--- src/rtl/ft245_tx_fifo.sv ---
// Byte FIFO feeding the FT245RL interface: pops one byte per TXEN pulse and waits for TX_DONE.
// A hung transfer is abandoned after TIMEOUT_CYC cycles in WAIT and reported on TX_ERR.
module ft245_tx_fifo #(
    parameter int DEPTH       = 16,
    parameter int ADDR_W      = 4,
    parameter int TIMEOUT_CYC = 4096
) (
    input  logic              CLK,
    input  logic              RST,
    input  logic              WR_EN,
    input  logic [7:0]        WR_DATA,
    output logic              FULL,
    output logic              EMPTY,
    output logic [ADDR_W:0]   COUNT,
    output logic              OVERFLOW,
    output logic              TXEN,
    output logic [7:0]        TX_DATA,
    input  logic              TX_VALID,
    input  logic              TX_DONE,
    output logic              TX_ERR
);

    localparam int TMR_W = (TIMEOUT_CYC > 2) ? $clog2(TIMEOUT_CYC) : 1;
    localparam logic [TMR_W-1:0] TMR_LAST = TMR_W'((TIMEOUT_CYC > 0) ? TIMEOUT_CYC - 1 : 0);
    localparam logic [ADDR_W:0]  CNT_FULL = (ADDR_W + 1)'(DEPTH);

    typedef enum logic {
        S_IDLE,
        S_WAIT
    } state_t;

    state_t state, state_next;

    logic [7:0]        mem [DEPTH];
    logic [ADDR_W-1:0] wr_ptr;
    logic [ADDR_W-1:0] rd_ptr;
    logic [TMR_W-1:0]  timer;
    logic [ADDR_W:0]   count_next;
    logic              push;
    logic              launch;
    logic              timeout;

    // A push is judged against the registered FULL, so a same-cycle pop cannot rescue it.
    assign push       = WR_EN && !FULL;
    assign count_next = COUNT + (ADDR_W + 1)'(push) - (ADDR_W + 1)'(launch);

    always_ff @(posedge CLK) begin
        if (RST) begin
            state <= S_IDLE;
        end else begin
            state <= state_next;
        end
    end

    always_comb begin
        state_next = state;
        launch     = 1'b0;
        timeout    = 1'b0;
        case (state)
            S_IDLE: begin
                if (!EMPTY && !TX_VALID) begin
                    launch     = 1'b1;
                    state_next = S_WAIT;
                end
            end
            S_WAIT: begin
                // TX_DONE takes priority over a timeout landing on the same cycle.
                if (TX_DONE) begin
                    state_next = S_IDLE;
                end else if (TIMEOUT_CYC != 0 && timer == TMR_LAST) begin
                    timeout    = 1'b1;
                    state_next = S_IDLE;
                end
            end
            default: state_next = S_IDLE;
        endcase
    end

    always_ff @(posedge CLK) begin
        if (push) begin
            mem[wr_ptr] <= WR_DATA;
        end
    end

    always_ff @(posedge CLK) begin
        if (RST) begin
            wr_ptr   <= '0;
            rd_ptr   <= '0;
            COUNT    <= '0;
            FULL     <= 1'b0;
            EMPTY    <= 1'b1;
            OVERFLOW <= 1'b0;
            TXEN     <= 1'b0;
            TX_DATA  <= 8'h00;
            TX_ERR   <= 1'b0;
            timer    <= '0;
        end else begin
            if (push) begin
                wr_ptr <= wr_ptr + ADDR_W'(1);
            end
            if (launch) begin
                rd_ptr  <= rd_ptr + ADDR_W'(1);
                TX_DATA <= mem[rd_ptr];
            end
            COUNT    <= count_next;
            FULL     <= (count_next == CNT_FULL);
            EMPTY    <= (count_next == '0);
            OVERFLOW <= WR_EN && FULL;
            TXEN     <= launch;
            TX_ERR   <= timeout;
            if (launch) begin
                timer <= '0;
            end else if (state == S_WAIT) begin
                timer <= timer + TMR_W'(1);
            end
        end
    end

endmodule

--- config.mk ---
export PLATFORM = asap7
export DESIGN_NAME = ft245_tx_fifo
export DESIGN_NICKNAME = d
export VERILOG_FILES = /design/src/rtl/ft245_tx_fifo.sv
export SDC_FILE = /design/constraint.sdc
export NUM_CORES = 1
export LEC_CHECK = 0
export BUFFER_PORTS_ARGS = -buffer_cell BUFx2_ASAP7_75t_R
export CAP_MARGIN = 15
export CELL_PAD_IN_SITES_DETAIL_PLACEMENT = 1
export CELL_PAD_IN_SITES_GLOBAL_PLACEMENT = 2
export CORE_ASPECT_RATIO = 0.7
export CORE_UTILIZATION = 46
export CORNER = BC
export CTS_BUF_LIST = BUFx4_ASAP7_75t_R
export DETAILED_ROUTE_END_ITERATION = 6
export MAX_ROUTING_LAYER = M5
export PLACE_DENSITY = 0.95
export SLEW_MARGIN = 20
export SYNTH_ARGS = -nofsm -noshare
export SYNTH_HDL_FRONTEND = slang
export SYNTH_SLANG_ARGS = --single-unit
--- constraint.sdc ---
# times in ps, capacitances in fF
create_clock -name CLK -period 670 [get_ports CLK]
set_input_delay 100.5 -clock CLK [delete_from_list [all_inputs] [get_ports CLK]]
set_output_delay 100.5 -clock CLK [all_outputs]
set_load 3 [all_outputs]
Word level (Yosys, flattened, before mapping)
Memory sizes are Yosys's and may differ from the RTL's. A register that Yosys moved wholly into a read port is not among the register bits.
Cells that the tools add are included.
{"block": "classes", "add_sub_neg": 5, "n_eq_ne": 2, "n_mux": 8, "bitwise_logic": 1, "reduce_logical": 9}
{"op": "adder 12 x 1 -> 12 bit, second input constant", "n": 1}
{"op": "equality test 12 bit, second input constant", "n": 1}
{"op": "adder 4 x 1 -> 4 bit, second input constant", "n": 2}
{"op": "two-way mux 1 bit", "n": 7}
{"op": "adder 5 x 1 -> 5 bit", "n": 1}
{"op": "equality test 5 bit, second input constant", "n": 1}
{"op": "zero test 5 bit", "n": 1}
{"op": "subtractor 5 x 1 -> 5 bit", "n": 1}
{"op": "logical AND 1 bit", "n": 3}
{"op": "zero test 1 bit", "n": 3}
{"op": "OR reduction 3 bit", "n": 1}
{"op": "one-hot mux 1 bit (2 select lines)", "n": 1}
{"op": "OR reduction 2 bit", "n": 1}
{"op": "inverter 1 bit", "n": 1}
{"block": "totals", "ff_bits": 31, "ramBits": 128, "in_bits": 13, "out_inout_bits": 18, "wordCells": 36, "memories": 1}
{"name": "mem", "depth": 16, "word_bits": 8, "read_ports": 1, "rd_ports_with_merged_regs": 1, "wr": 1, "line": "34", "source": "logic [7:0] mem [DEPTH];"}

Logic depth before layout (Yosys ltp)
Gate-level depths: netlist (run 1).
{"block": "logic_depth", "depth_word": 6, "depth_mapped": 11, "depth_no_buf": 9}

Least setup slack after synthesis (run 1)
No wires, ideal clock.
{"block": "synth_timing", "path_kind": "input to register", "from": "input WR_EN", "to": "register FULL", "setup_time_ps": 15.3, "arrival_ps": 289.2, "t_required_ps": 654.7, "setup_slack_ps": 365.5, "path_stages": 10, "path_buffers": 1, "path_cell_list": "AND2x2 BUFx2 OR3x1 AOI21x1 FAx1 AND4x1 AO21x1 XNOR2x2 NOR2x1 AND3x1"}
{"block": "synth_via", "elab_chain_cells": 4}
{"item": "from (decl)", "line": "10", "source": "input logic WR_EN,"}
{"item": "logical AND 1 bit", "line": "44", "source": "assign push = WR_EN && !FULL;"}
{"item": "adder 5 x 1 -> 5 bit", "line": "45", "source": "assign count_next = COUNT + (ADDR_W + 1)'(push) - (ADDR_W + 1)'(launch);"}
{"item": "subtractor 5 x 1 -> 5 bit", "line": "45"}
{"item": "equality test 5 bit", "line": "106", "source": "FULL <= (count_next == CNT_FULL);"}
{"item": "to (signal assigned)", "line": "106"}
{"item": "to (decl)", "line": "12", "source": "output logic FULL,"}
Every way passes these cells.
A chain may end at the register's enable or synchronous reset.

==> metrics.md, run 1 <==
| Metric | Value |
|---|---|
| Status | `complete, no violations` |
| P_leak | `73.8 nW` |
| Root Buffer | `BUFx4` |
| Critical path arrival | `387 ps` |
| Critical path class | `flop to flop` |
| Routed len/inst | `2.61 um` |
| Setup crit end kind | `flop` |
| Register area | `48.7 um^2` |
| Crit start category | `flop` |
| Sw Pwr | `0.333 mW` |
| Worst setup margin | `340 ps` |
| Synthesis-to-layout area growth | `2.95%` |
| Via count | `7620` |
| H-tree Lvls | `4` |
| Synth Warn # | `1` |
| WL M2 | `1.09 mm` |
| TNS Setup | `0 ps` |
| Max_slew headroom | `35.6%` |
| Post-synthesis cell count | `874` |
| Wire length on M3 | `1.12 mm` |
| Hold WS | `45.5 ps` |
| Synthesized Nets | `888` |
| DP Wirelength | `1.71 mm` |
| Global-route wire length before repair | `3.83 mm` |
| Yosys reg bits | `167` |
| Routed Antenna Nets | `0` |
| Total Power | `1.05 mW` |
| Pint | `0.720 mW` |
| Netlist Area Pre-Place | `111 um^2` |
| Pwr dens | `9220 mW/mm^2` |
| Die area | `308 um^2` |
| Worst skew pair latency | `59 ps` |
| Routed vias/inst | `7.92` |
| Max incr delay on CP | `100 ps` |
| Combinational share of power | `28.0%` |
| Vias in the first global route | `6858` |
| Drc violations | `0` |
| Post-synthesis sequential area ratio | `43.9%` |
| CP cell instances | `INVx1 -> OA211x2 -> OA33x2 -> AO21x1 -> AND3x1` |
| Core Rows | `47` |
| Nets@finish | `869` |
| Class of the worst hold path | `flop to flop` |
| Final period util | `49.3%` |
| Die width | `20.6 um` |
| Initial DRT Pass Iterations | `6` |
| Crit path time final | `330 ps` |
| Clk buf depth | `2` |
| I/O pin count | `31` |
| DRT Wirelength | `2.51 mm` |
| Placer Congestion | `0.667` |
| Starting Density | `47.2%` |
| Place WS | `342 ps` |
| Overall routing resource usage | `12.9%` |
| Final Hold Viols | `0` |
| Largest net degree at the start of global routing | `71` |
| Post-CTS Hold Buffers | `0` |
| Setup Skew | `5.23 ps` |
| Drt initial violations | `253` |
| Cts repair resizes | `0` |
| Switching share of power | `31.6%` |
| RSZ-0062 raised after global routing | `no` |
| Final Setup Violations | `0` |
| Crit path max fanout | `34` |
| Mean Syn Cell Area | `0.127 um^2` |
| Clock-pin slew of the registers on the worst-case setup and hold paths | `21 ps` |
| Max Clock Freq | `3.03 GHz` |
| Netlist cell types | `26` |
| Core ar. | `235 um^2` |
| CTS buffer count | `17` |
| Asr flop ratio synth | `0%` |
| Flop pwr share | `50.5%` |
| Footprint of the multi-input gates | `53.0 um^2` |
| Slew @ Worst Pin | `206 ps` |
| Gr ovfl total | `0` |
| CP max stage cell | `DFFHQNx1` |
| Main synth FF type | `DFFHQNx1` |
| Port Buffers | `30` |
| Clock network fraction of design power | `21.5%` |
| Setup Buffers After CTS | `0` |
| Clock sink total | `167` |
| Antenna cells | `0` |
| Die span in y | `15.0 um` |
| Share of layout cells above drive strength 1 | `27.8%` |
| Filler instances | `1517` |
| CTS tree | `done` |
| Wire length on M4 | `257 um` |
| Max Cap Viol | `0` |
| Max-slew violation count | `0` |
| Worst IR Drop VDD | `2.19 mV` |
| CP required | `727 ps` |
[per-layer routing]
metal | track usage (%) | part of all wire [%]
M7 | - | 0
M6 | - | 0
M5 | 2.04 | 1.8
M4 | 2.49 | 10
M3 | 17.7 | 45
M2 | 26.3 | 43
[cells in the mapped netlist (all sizes together) (4+ instances only)]
library cell	n	share of area [%]
DFFHQN	167	44
NAND2	130	10
AO21	102	8.0
INV	92	3.6
NOR2	72	5.7
BUF	69	4.8
OA211	68	7.1
OA21	64	5.9
AND3	31	2.4
OA33	16	2.1
OR3	14	1.1
AND2	11	0.87
AND4	7	0.64
OR2	7	0.55
XNOR2	7	1.0
OAI21	4	0.42
OR4	4	0.37
[area by class of cell]
cell class                 instances  area share, %
clock inverter                    14           1.44
multi-input combinational        546           46.4
tap                               94           2.40
timing repair buffer              31           2.04
clock buffer                      18           1.61
sequential                       167           42.6
inverter                          92           3.52
[logic make-up (layout without fill, tap and decap cells)]
group / Yosys count / after routing / share of synthesized area [%]
and+or+nand+nor: 279 / 279 / 22.2
AOI/OAI and AO/OA: 257 / 257 / 24.0
DFF: 167 / 167 / 43.9
buffers and inverters: 161 / 155 / 8.40
xor gates and xnor gates: 9 / 9 / 1.30
adders and majority gates: 1 / 1 / 0.184
[worst paths after layout]
kind                                start         end  slack [ps]  cells past startpoint
worst max register to register  rd_ptr[0]  TX_DATA[1]         340                      5
worst min register to register  mem[3][5]   mem[3][5]          46                      2
worst max-delay path            rd_ptr[0]  TX_DATA[1]         340                      5
worst min-delay path            mem[3][5]   mem[3][5]          46                      2
[power groups by stage]
stage	Clock, mW	Sequential (mW)	Combinational, mW
6_report	0.226	0.532	0.295
4_1_cts	0.227	0.532	0.294
3_5_place_dp	0	0.548	0.292
2_1_floorplan	0	0.534	0.263
5_1_grt	0.239	0.536	0.307
3_3_place_gp	0	0.548	0.291
[layout by cell type (no fill, tap or decap), types with 7 or more instances in the layout]
cell	instances
OA33x2	16
INVx1	92
AO21x1	102
NOR2x1	72
AND3x1	31
OR2x2	7
OA21x2	64
DFFHQNx1	166
OA211x2	68
OR3x1	13
XNOR2x2	7
BUFx4	18
AND4x1	7
NAND2x1	130
AND2x2	11
BUFx2	30
[state kept, by name (all words and copies together), names as in the netlist]
register and cells:
TX_DATA 8, OVERFLOW 1, timer 12, EMPTY 1, COUNT 5, rd_ptr 4
TX_ERR 1, TXEN 1, wr_ptr 4, state 1, mem 128, FULL 1
[per-stage QoR]
stage	area [um^2]	instances	utilization [%]
2_1_floorplan	111	874	-
3_3_place_gp	111	930	47.1
3_5_place_dp	111	930	47.1
4_1_cts	114	962	48.6
5_1_grt	114	962	48.6
6_report	114	962	48.6
[worst max-delay path: cells and delay by family (launching register included)]
family / cells / cell delay [ps]
AOI/OAI and AO/OA: 3 / 113
buffers and inverters: 1 / 91
DFF: 1 / 100
and+or+nand+nor: 1 / 12
Note: power is estimated with default switching activity, not from simulation.
==> run 2, diff against run 1 <==
--- a/config.mk
+++ b/config.mk
@@ -5,17 +5,18 @@
 export SDC_FILE = /design/constraint.sdc
 export NUM_CORES = 1
 export LEC_CHECK = 0
+export ABC_AREA = 1
 export BUFFER_PORTS_ARGS = -buffer_cell BUFx2_ASAP7_75t_R
 export CAP_MARGIN = 15
 export CELL_PAD_IN_SITES_DETAIL_PLACEMENT = 1
 export CELL_PAD_IN_SITES_GLOBAL_PLACEMENT = 2
 export CORE_ASPECT_RATIO = 0.7
-export CORE_UTILIZATION = 46
+export CORE_UTILIZATION = 38
 export CORNER = BC
 export CTS_BUF_LIST = BUFx4_ASAP7_75t_R
 export DETAILED_ROUTE_END_ITERATION = 6
 export MAX_ROUTING_LAYER = M5
-export PLACE_DENSITY = 0.95
+export PLACE_DENSITY = 0.88
 export SLEW_MARGIN = 20
 export SYNTH_ARGS = -nofsm -noshare
 export SYNTH_HDL_FRONTEND = slang
==> constraint.sdc (replaced) <==
# times in ps, capacitances in fF
create_clock -name CLK -period 300 [get_ports CLK]
set_input_delay 45 -clock CLK [delete_from_list [all_inputs] [get_ports CLK]]
set_output_delay 45 -clock CLK [all_outputs]
set_load 3 [all_outputs]
==> run 2 against run 1 <==
Effect of this change: combinational power rose by 120%; clock skew decreased by 0.62 ps; clock power up 100%; routed wire length fell by 7.2%; non-clock buffer count is 10 higher; worst hold slack worse by 36 ps; flip-flop and latch count stayed put; critical path type unchanged.
==> metrics.md, run 2 <==
| Metric | Value |
|---|---|
| Status | `complete, no violations` |
| Final Non-Filler Cells | `1022` |
| Drc violations | `0` |
| Post-synth top cells | `DFFHQNx1, NAND2x1, INVx1` |
| CTS buffer count | `17` |
| Placed inst area | `117 um^2` |
| Combinational share of power | `29.3%` |
| Final Hold Viols | `0` |
| Routed vias/inst | `7.13` |
| Core Rows | `53` |
| Placed Instances | `994` |
| Critical path class | `flop to flop` |
| Gr ovfl total | `0` |
| Critical path arrival | `326 ps` |
| Post-CTS Hold Buffers | `1` |
| Root Buffer | `BUFx4` |
| Max reg flops | `128` |
| Worst skew pair latency | `58 ps` |
| Mean Syn Cell Area | `0.128 um^2` |
| RSZ-0062 raised after global routing | `no` |
| Slew @ Worst Pin | `135 ps` |
| Post-synthesis cell count | `897` |
| Wire length on M4 | `141 um` |
| Clock network fraction of design power | `20.5%` |
| Setup Buffers After CTS | `0` |
| CP required | `349 ps` |
| Synth top area share | `42.5%` |
| Routed Antenna Nets | `0` |
| Max_slew headroom | `57.7%` |
| Post-layout util | `40.3%` |
| Cts repair resizes | `0` |
| Synth Warn # | `1` |
| GR Util M4 | `2.09%` |
| Crit path time final | `277 ps` |
| CTS tree | `done` |
| Max-slew violation count | `0` |
| Synthesized Nets | `911` |
| Overall routing resource usage | `10.2%` |
| Clock-pin slew of the registers on the worst-case setup and hold paths | `20 ps` |
| GRT busiest layer | `M2` |
| Worst IR Drop VDD | `4.77 mV` |
| Setup Skew | `4.62 ps` |
| Hold WS | `9.62 ps` |
| Main synth FF type | `DFFHQNx1` |
| CP top delay family | `XOR/XNOR gates` |
| Global-route wire length before repair | `3.60 mm` |
| Wire length on M3 | `1.02 mm` |
| GRT M3 Usage | `14.2%` |
| Count leader, synth | `DFFHQNx1` |
| CP cell instances | `NAND2x1 -> NOR2x1 -> NOR2x1 -> OAI21x1 -> INVx1 -> FAx1 -> XOR2x2 -> XOR2x2 -> NAND2x1 -> AOI21x1 -> OAI21x1 -> AOI21x1` |
| Via count | `7286` |
| CP max stage cell | `DFFHQNx1` |
| Clk buf depth | `2` |
| Die area | `376 um^2` |
| DP Wirelength | `1.63 mm` |
| Pwr dens | `18500 mW/mm^2` |
| Max Cap Viol | `0` |
| Top Registers | `mem (128), timer (12), TX_DATA (8)` |
| DRT Wirelength | `2.33 mm` |
| Yosys reg bits | `167` |
| Antenna cells | `0` |
| Main area contributors after synthesis | `DFFHQNx1, NAND2x1, AO21x1` |
| Max incr delay on CP | `54 ps` |
| Largest net degree at the start of global routing | `42` |
| Port Buffers | `30` |
| Asr flop ratio synth | `0%` |
| Post-synthesis sequential area ratio | `42.5%` |
| WL M2 | `1.13 mm` |
| Nets@finish | `922` |
| Placer Congestion | `0.645` |
| TNS Setup | `0 ps` |
| Switching share of power | `32.6%` |
| Crit path max fanout | `5` |
| Fin area | `119 um^2` |
| Clock sink total | `167` |
| Setup crit end kind | `flop` |
| Die span in y | `16.5 um` |
| Most common cell after layout, fill and taps aside | `DFFHQNx1` |
| Netlist Area Pre-Place | `115 um^2` |
| Initial DRT Pass Iterations | `3` |
| Flop pwr share | `50.2%` |
| Final Setup Violations | `0` |
| Starting Density | `38.7%` |
| Max Clock Freq | `3.61 GHz` |
| Synthesis-to-layout area growth | `4.01%` |
| Pint | `1.48 mW` |
| M2 usage | `20.6%` |
| Largest area contributor in the netlist | `DFFHQNx1` |
| Drt initial violations | `121` |
| Largest Register | `mem` |
| Die width | `22.8 um` |
| Crit start category | `flop` |
| I/O pin count | `31` |
| P_leak | `75.9 nW` |
| H-tree Lvls | `4` |
| Class of the worst hold path | `primary input to flop` |
| Most frequent cells in the layout | `DFFHQNx1, NAND2x1, INVx1` |
| Vias in the first global route | `6823` |
| Core ar. | `296 um^2` |
| Netlist cell types | `36` |
| Sw Pwr | `0.718 mW` |
| Routed len/inst | `2.28 um` |
| Buf/Inv on CP | `1` |
| Final period util | `92.3%` |
| Share of layout cells above drive strength 1 | `22.1%` |
## run 2: changes by cell type in the layout (fill, tap and decap cells not counted), moves of 9 or more
cell / change
NAND2x2: +12
OA211x2: -66
NOR2x1: +18
NAND2x1: -11
AO221x1: +9
OA21x2: +23
INVx1: +22
OA33x2: -16
AND3x1: -15
AOI21x1: +29
OAI21x1: +23
## run 2: final timing paths
kind,start,endpoint,slack (ps),cells past startpoint
hold / removal,RST,COUNT[1],10,2
hold reg to reg,timer[6],timer[6],44,1
setup / recovery,state,EMPTY,23,12
setup reg to reg,state,EMPTY,23,12
## run 2: kinds of logic after synthesis
logic type,after synthesis,share of synthesized area (%)
buf+inv,167,8.40
xor+xnor,3,0.420
simple gates,274,22.4
fa+ha+maj,1,0.178
compound gates,285,26.1
flops,167,42.5
## run 2: per-layer routing
metal / up-vias / share of wire (%)
M7: - / 0
M6: 0 / 0
M5: 0 / 1.7
M4: 47 / 6.0
M3: 242 / 44
M2: 4083 / 48
M1: 2914 / -
## run 2: power by group through the flow
| stage | sequential [mW] | combinational, mW | clock [mW] |
|---|---|---|---|
| final | 1.11 | 0.644 | 0.452 |
| after CTS | 1.11 | 0.650 | 0.460 |
| after floorplan | 1.12 | 0.568 | 0 |
| after detailed placement | 1.14 | 0.648 | 0 |
| after global routing | 1.11 | 0.677 | 0.482 |
| after global placement | 1.14 | 0.644 | 0 |
## run 2: worst register-to-register path, stage by stage (launching register included)
cell and delay [ps]:
DFFHQNx1 54, NAND2x1 11, NOR2x1 18, NOR2x1 19, OAI21x1 20, INVx1 12, FAx1 30, XOR2x2 35
XOR2x2 26, NAND2x1 9, AOI21x1 13, OAI21x1 13, AOI21x1 10
## run 2: through the flow
stage                     setup WS (ps)  power (mW)
after CTS                          21.1        2.22
final                              23.1        2.20
after global placement             24.1        1.78
after floorplan                    26.4        1.69
after global routing               9.13        2.27
after detailed placement           19.0        1.79
## run 2: cell type report
class / count / area, um^2
tap: 106 / 3.09
clock inverter: 7 / 0.467
sequential: 167 / 48.7
timing repair buffer: 41 / 3.37
multi-input combinational: 563 / 56.2
clock buffer: 20 / 2.04
fill: 1785 / 177
inverter: 118 / 5.25
==> run 3, diff against run 2 <==
--- a/config.mk
+++ b/config.mk
@@ -5,7 +5,6 @@
 export SDC_FILE = /design/constraint.sdc
 export NUM_CORES = 1
 export LEC_CHECK = 0
-export ABC_AREA = 1
 export BUFFER_PORTS_ARGS = -buffer_cell BUFx2_ASAP7_75t_R
 export CAP_MARGIN = 15
 export CELL_PAD_IN_SITES_DETAIL_PLACEMENT = 1
==> run 3 against run 2 <==
Effect of this change: combinational power rose by 3%; worst hold slack got worse by 3.2 ps; via count rose by 0.45%; flip-flop and latch count did not move; final cell count fell by 3.9%; critical path depth fell by 3; first-iteration DRC count rose by 52%; cell area fell by 3.5%; sequential power rose by 5%; utilization barely moved; clock-buffer cell count fell by 1; largest power group unchanged.
==> metrics.md, run 3 (synthesis gave the netlist of run 1 again) <==
| Metric | Value |
|---|---|
| Critical path arrival | `305 ps` |
| Critical path class | `flop to flop` |
| Footprint of the multi-input gates | `53.0 um^2` |
| Wire length on M3 | `984 um` |
| Routed vias/inst | `7.45` |
| Clock-pin slew of the registers on the worst-case setup and hold paths | `21 ps` |
| Crit path max fanout | `15` |
| Drt initial violations | `184` |
| Global-route wire length before repair | `3.48 mm` |
| RSZ-0062 raised after global routing | `no` |
| Antenna cells | `0` |
| Largest Register | `mem` |
| Via count | `7319` |
| Routed Antenna Nets | `0` |
| Nets@finish | `879` |
| H-tree Lvls | `4` |
| CP required | `349 ps` |
| Drc violations | `0` |
| TNS Setup | `0 ps` |
| Initial DRT Pass Iterations | `4` |
| Final Hold Viols | `0` |
| DRT Wirelength | `2.24 mm` |
| Final Setup Violations | `0` |
| I/O pin count | `31` |
| Max-slew violation count | `0` |
| CTS tree | `done` |
| Core ar. | `286 um^2` |
| Worst IR Drop VDD | `5.37 mV` |
| Most frequent cells in the layout | `DFFHQNx1, NAND2x1, AO21x1` |
| Placed Instances | `949` |
| Fin area | `115 um^2` |
| Worst skew pair latency | `58 ps` |
| Register area | `48.7 um^2` |
| Slew @ Worst Pin | `125 ps` |
| Max Cap Viol | `0` |
| Clk buf depth | `2` |
| Wire length on M4 | `145 um` |
| Final Non-Filler Cells | `982` |
| Pwr dens | `20200 mW/mm^2` |
| Root Buffer | `BUFx4` |
| Setup Buffers After CTS | `0` |
| Status | `complete, no violations` |
| Final period util | `85.2%` |
| Max Clock Freq | `3.91 GHz` |
| Max_slew headroom | `60.8%` |
| Largest net degree at the start of global routing | `36` |
| Placer Congestion | `0.595` |
| Clock sink total | `167` |
| Top Registers | `mem (128), timer (12), TX_DATA (8)` |
| Die area | `366 um^2` |
| Total Power | `2.32 mW` |
| Max reg flops | `128` |
| Share of layout cells above drive strength 1 | `28.6%` |
| WL M2 | `1.07 mm` |
| Crit path time final | `256 ps` |
| P_leak | `75.0 nW` |
| DP Wirelength | `1.54 mm` |
| Die width | `22.4 um` |
| Routed len/inst | `2.29 um` |
| Starting Density | `38.8%` |
| Synthesis-to-layout area growth | `3.61%` |
| Core Rows | `52` |
| Setup crit end kind | `flop` |
| Placed inst area | `112 um^2` |
| Vias in the first global route | `6535` |
| CTS buffer count | `17` |
| Most common cell after layout, fill and taps aside | `DFFHQNx1` |
| Die span in y | `16.3 um` |
| Filler instances | `1719` |
| Setup Skew | `4.08 ps` |
| Gr ovfl total | `0` |
| Crit start category | `flop` |
| Overall routing resource usage | `9.82%` |
| Port Buffers | `30` |
| Class of the worst hold path | `primary input to flop` |
[run 3: cell count changes in the layout (fill, tap and decap cells not counted), moves of 18 or more]
cell and change:
NOR2x1 -18, OA211x2 +66, OAI21x1 -23, INVx1 -22
OA21x2 -23, AOI21x1 -29
[run 3: stage by stage]
step | setup WS, ps | util [%] | hold WS (ps)
2_1_floorplan | 44.8 | - | 44.1
3_3_place_gp | 40.5 | 39.2 | 44.9
3_5_place_dp | 37.7 | 39.2 | 44.9
4_1_cts | 44.3 | 40.2 | 2.51
5_1_grt | 36.0 | 40.2 | 3.01
6_report | 44.3 | 40.2 | 6.46
[run 3: repair_timing]
| item | 4_1_cts | 5_1_grt |
|---|---|---|
| resized for setup | 0 | 0 |
| endpoints found under the hold margin | 1 | 0 |
| hold buffers | 1 | 0 |
[run 3: layout make-up]
| type | count | area share [%] |
|---|---|---|
| Timing Repair Buffer | 41 | 2.88 |
| Sequential cell | 167 | 42.4 |
| Clock inverter | 13 | 0.875 |
| Tap cell | 104 | 2.64 |
| Inverter | 92 | 3.50 |
| Clock buffer | 19 | 1.69 |
| Multi-Input combinational cell | 546 | 46.1 |
[run 3: routing by layer]
layer / GRT usage (%) / vias up / part of all wire [%]
M1: - / 2902 / -
M2: 19.6 / 4142 / 48
M3: 13.5 / 238 / 44
M4: 2.21 / 37 / 6.5
M5: 1.75 / 0 / 2.0
M6: - / 0 / 0
M7: - / - / 0
[run 3: final timing paths]
check,start,end,slack (ps),depth (start not counted)
worst max-delay path,state,FULL,44,9
worst min-delay path,RST,wr_ptr[3],6,2
worst max register to register,state,FULL,44,9
worst min register to register,mem[7][5],mem[7][5],45,2
[run 3: report_power, final]
| part | internal [mW] | switching [mW] | leakage (nW) |
|---|---|---|---|
| logic | 0.370 | 0.294 | 48.9 |
| registers | 1.07 | 0.106 | 23.9 |
| clock network | 0.173 | 0.315 | 2.15 |
[run 3: critical path: stages, from the launching register on]
cell and delay (ps):
DFFHQNx1 58, AND2x2 36, AO21x1 20, AOI21x1 9, FAx1 29, AND4x1 25, AO21x1 13, XNOR2x2 28
NOR2x1 10, AND3x1 19
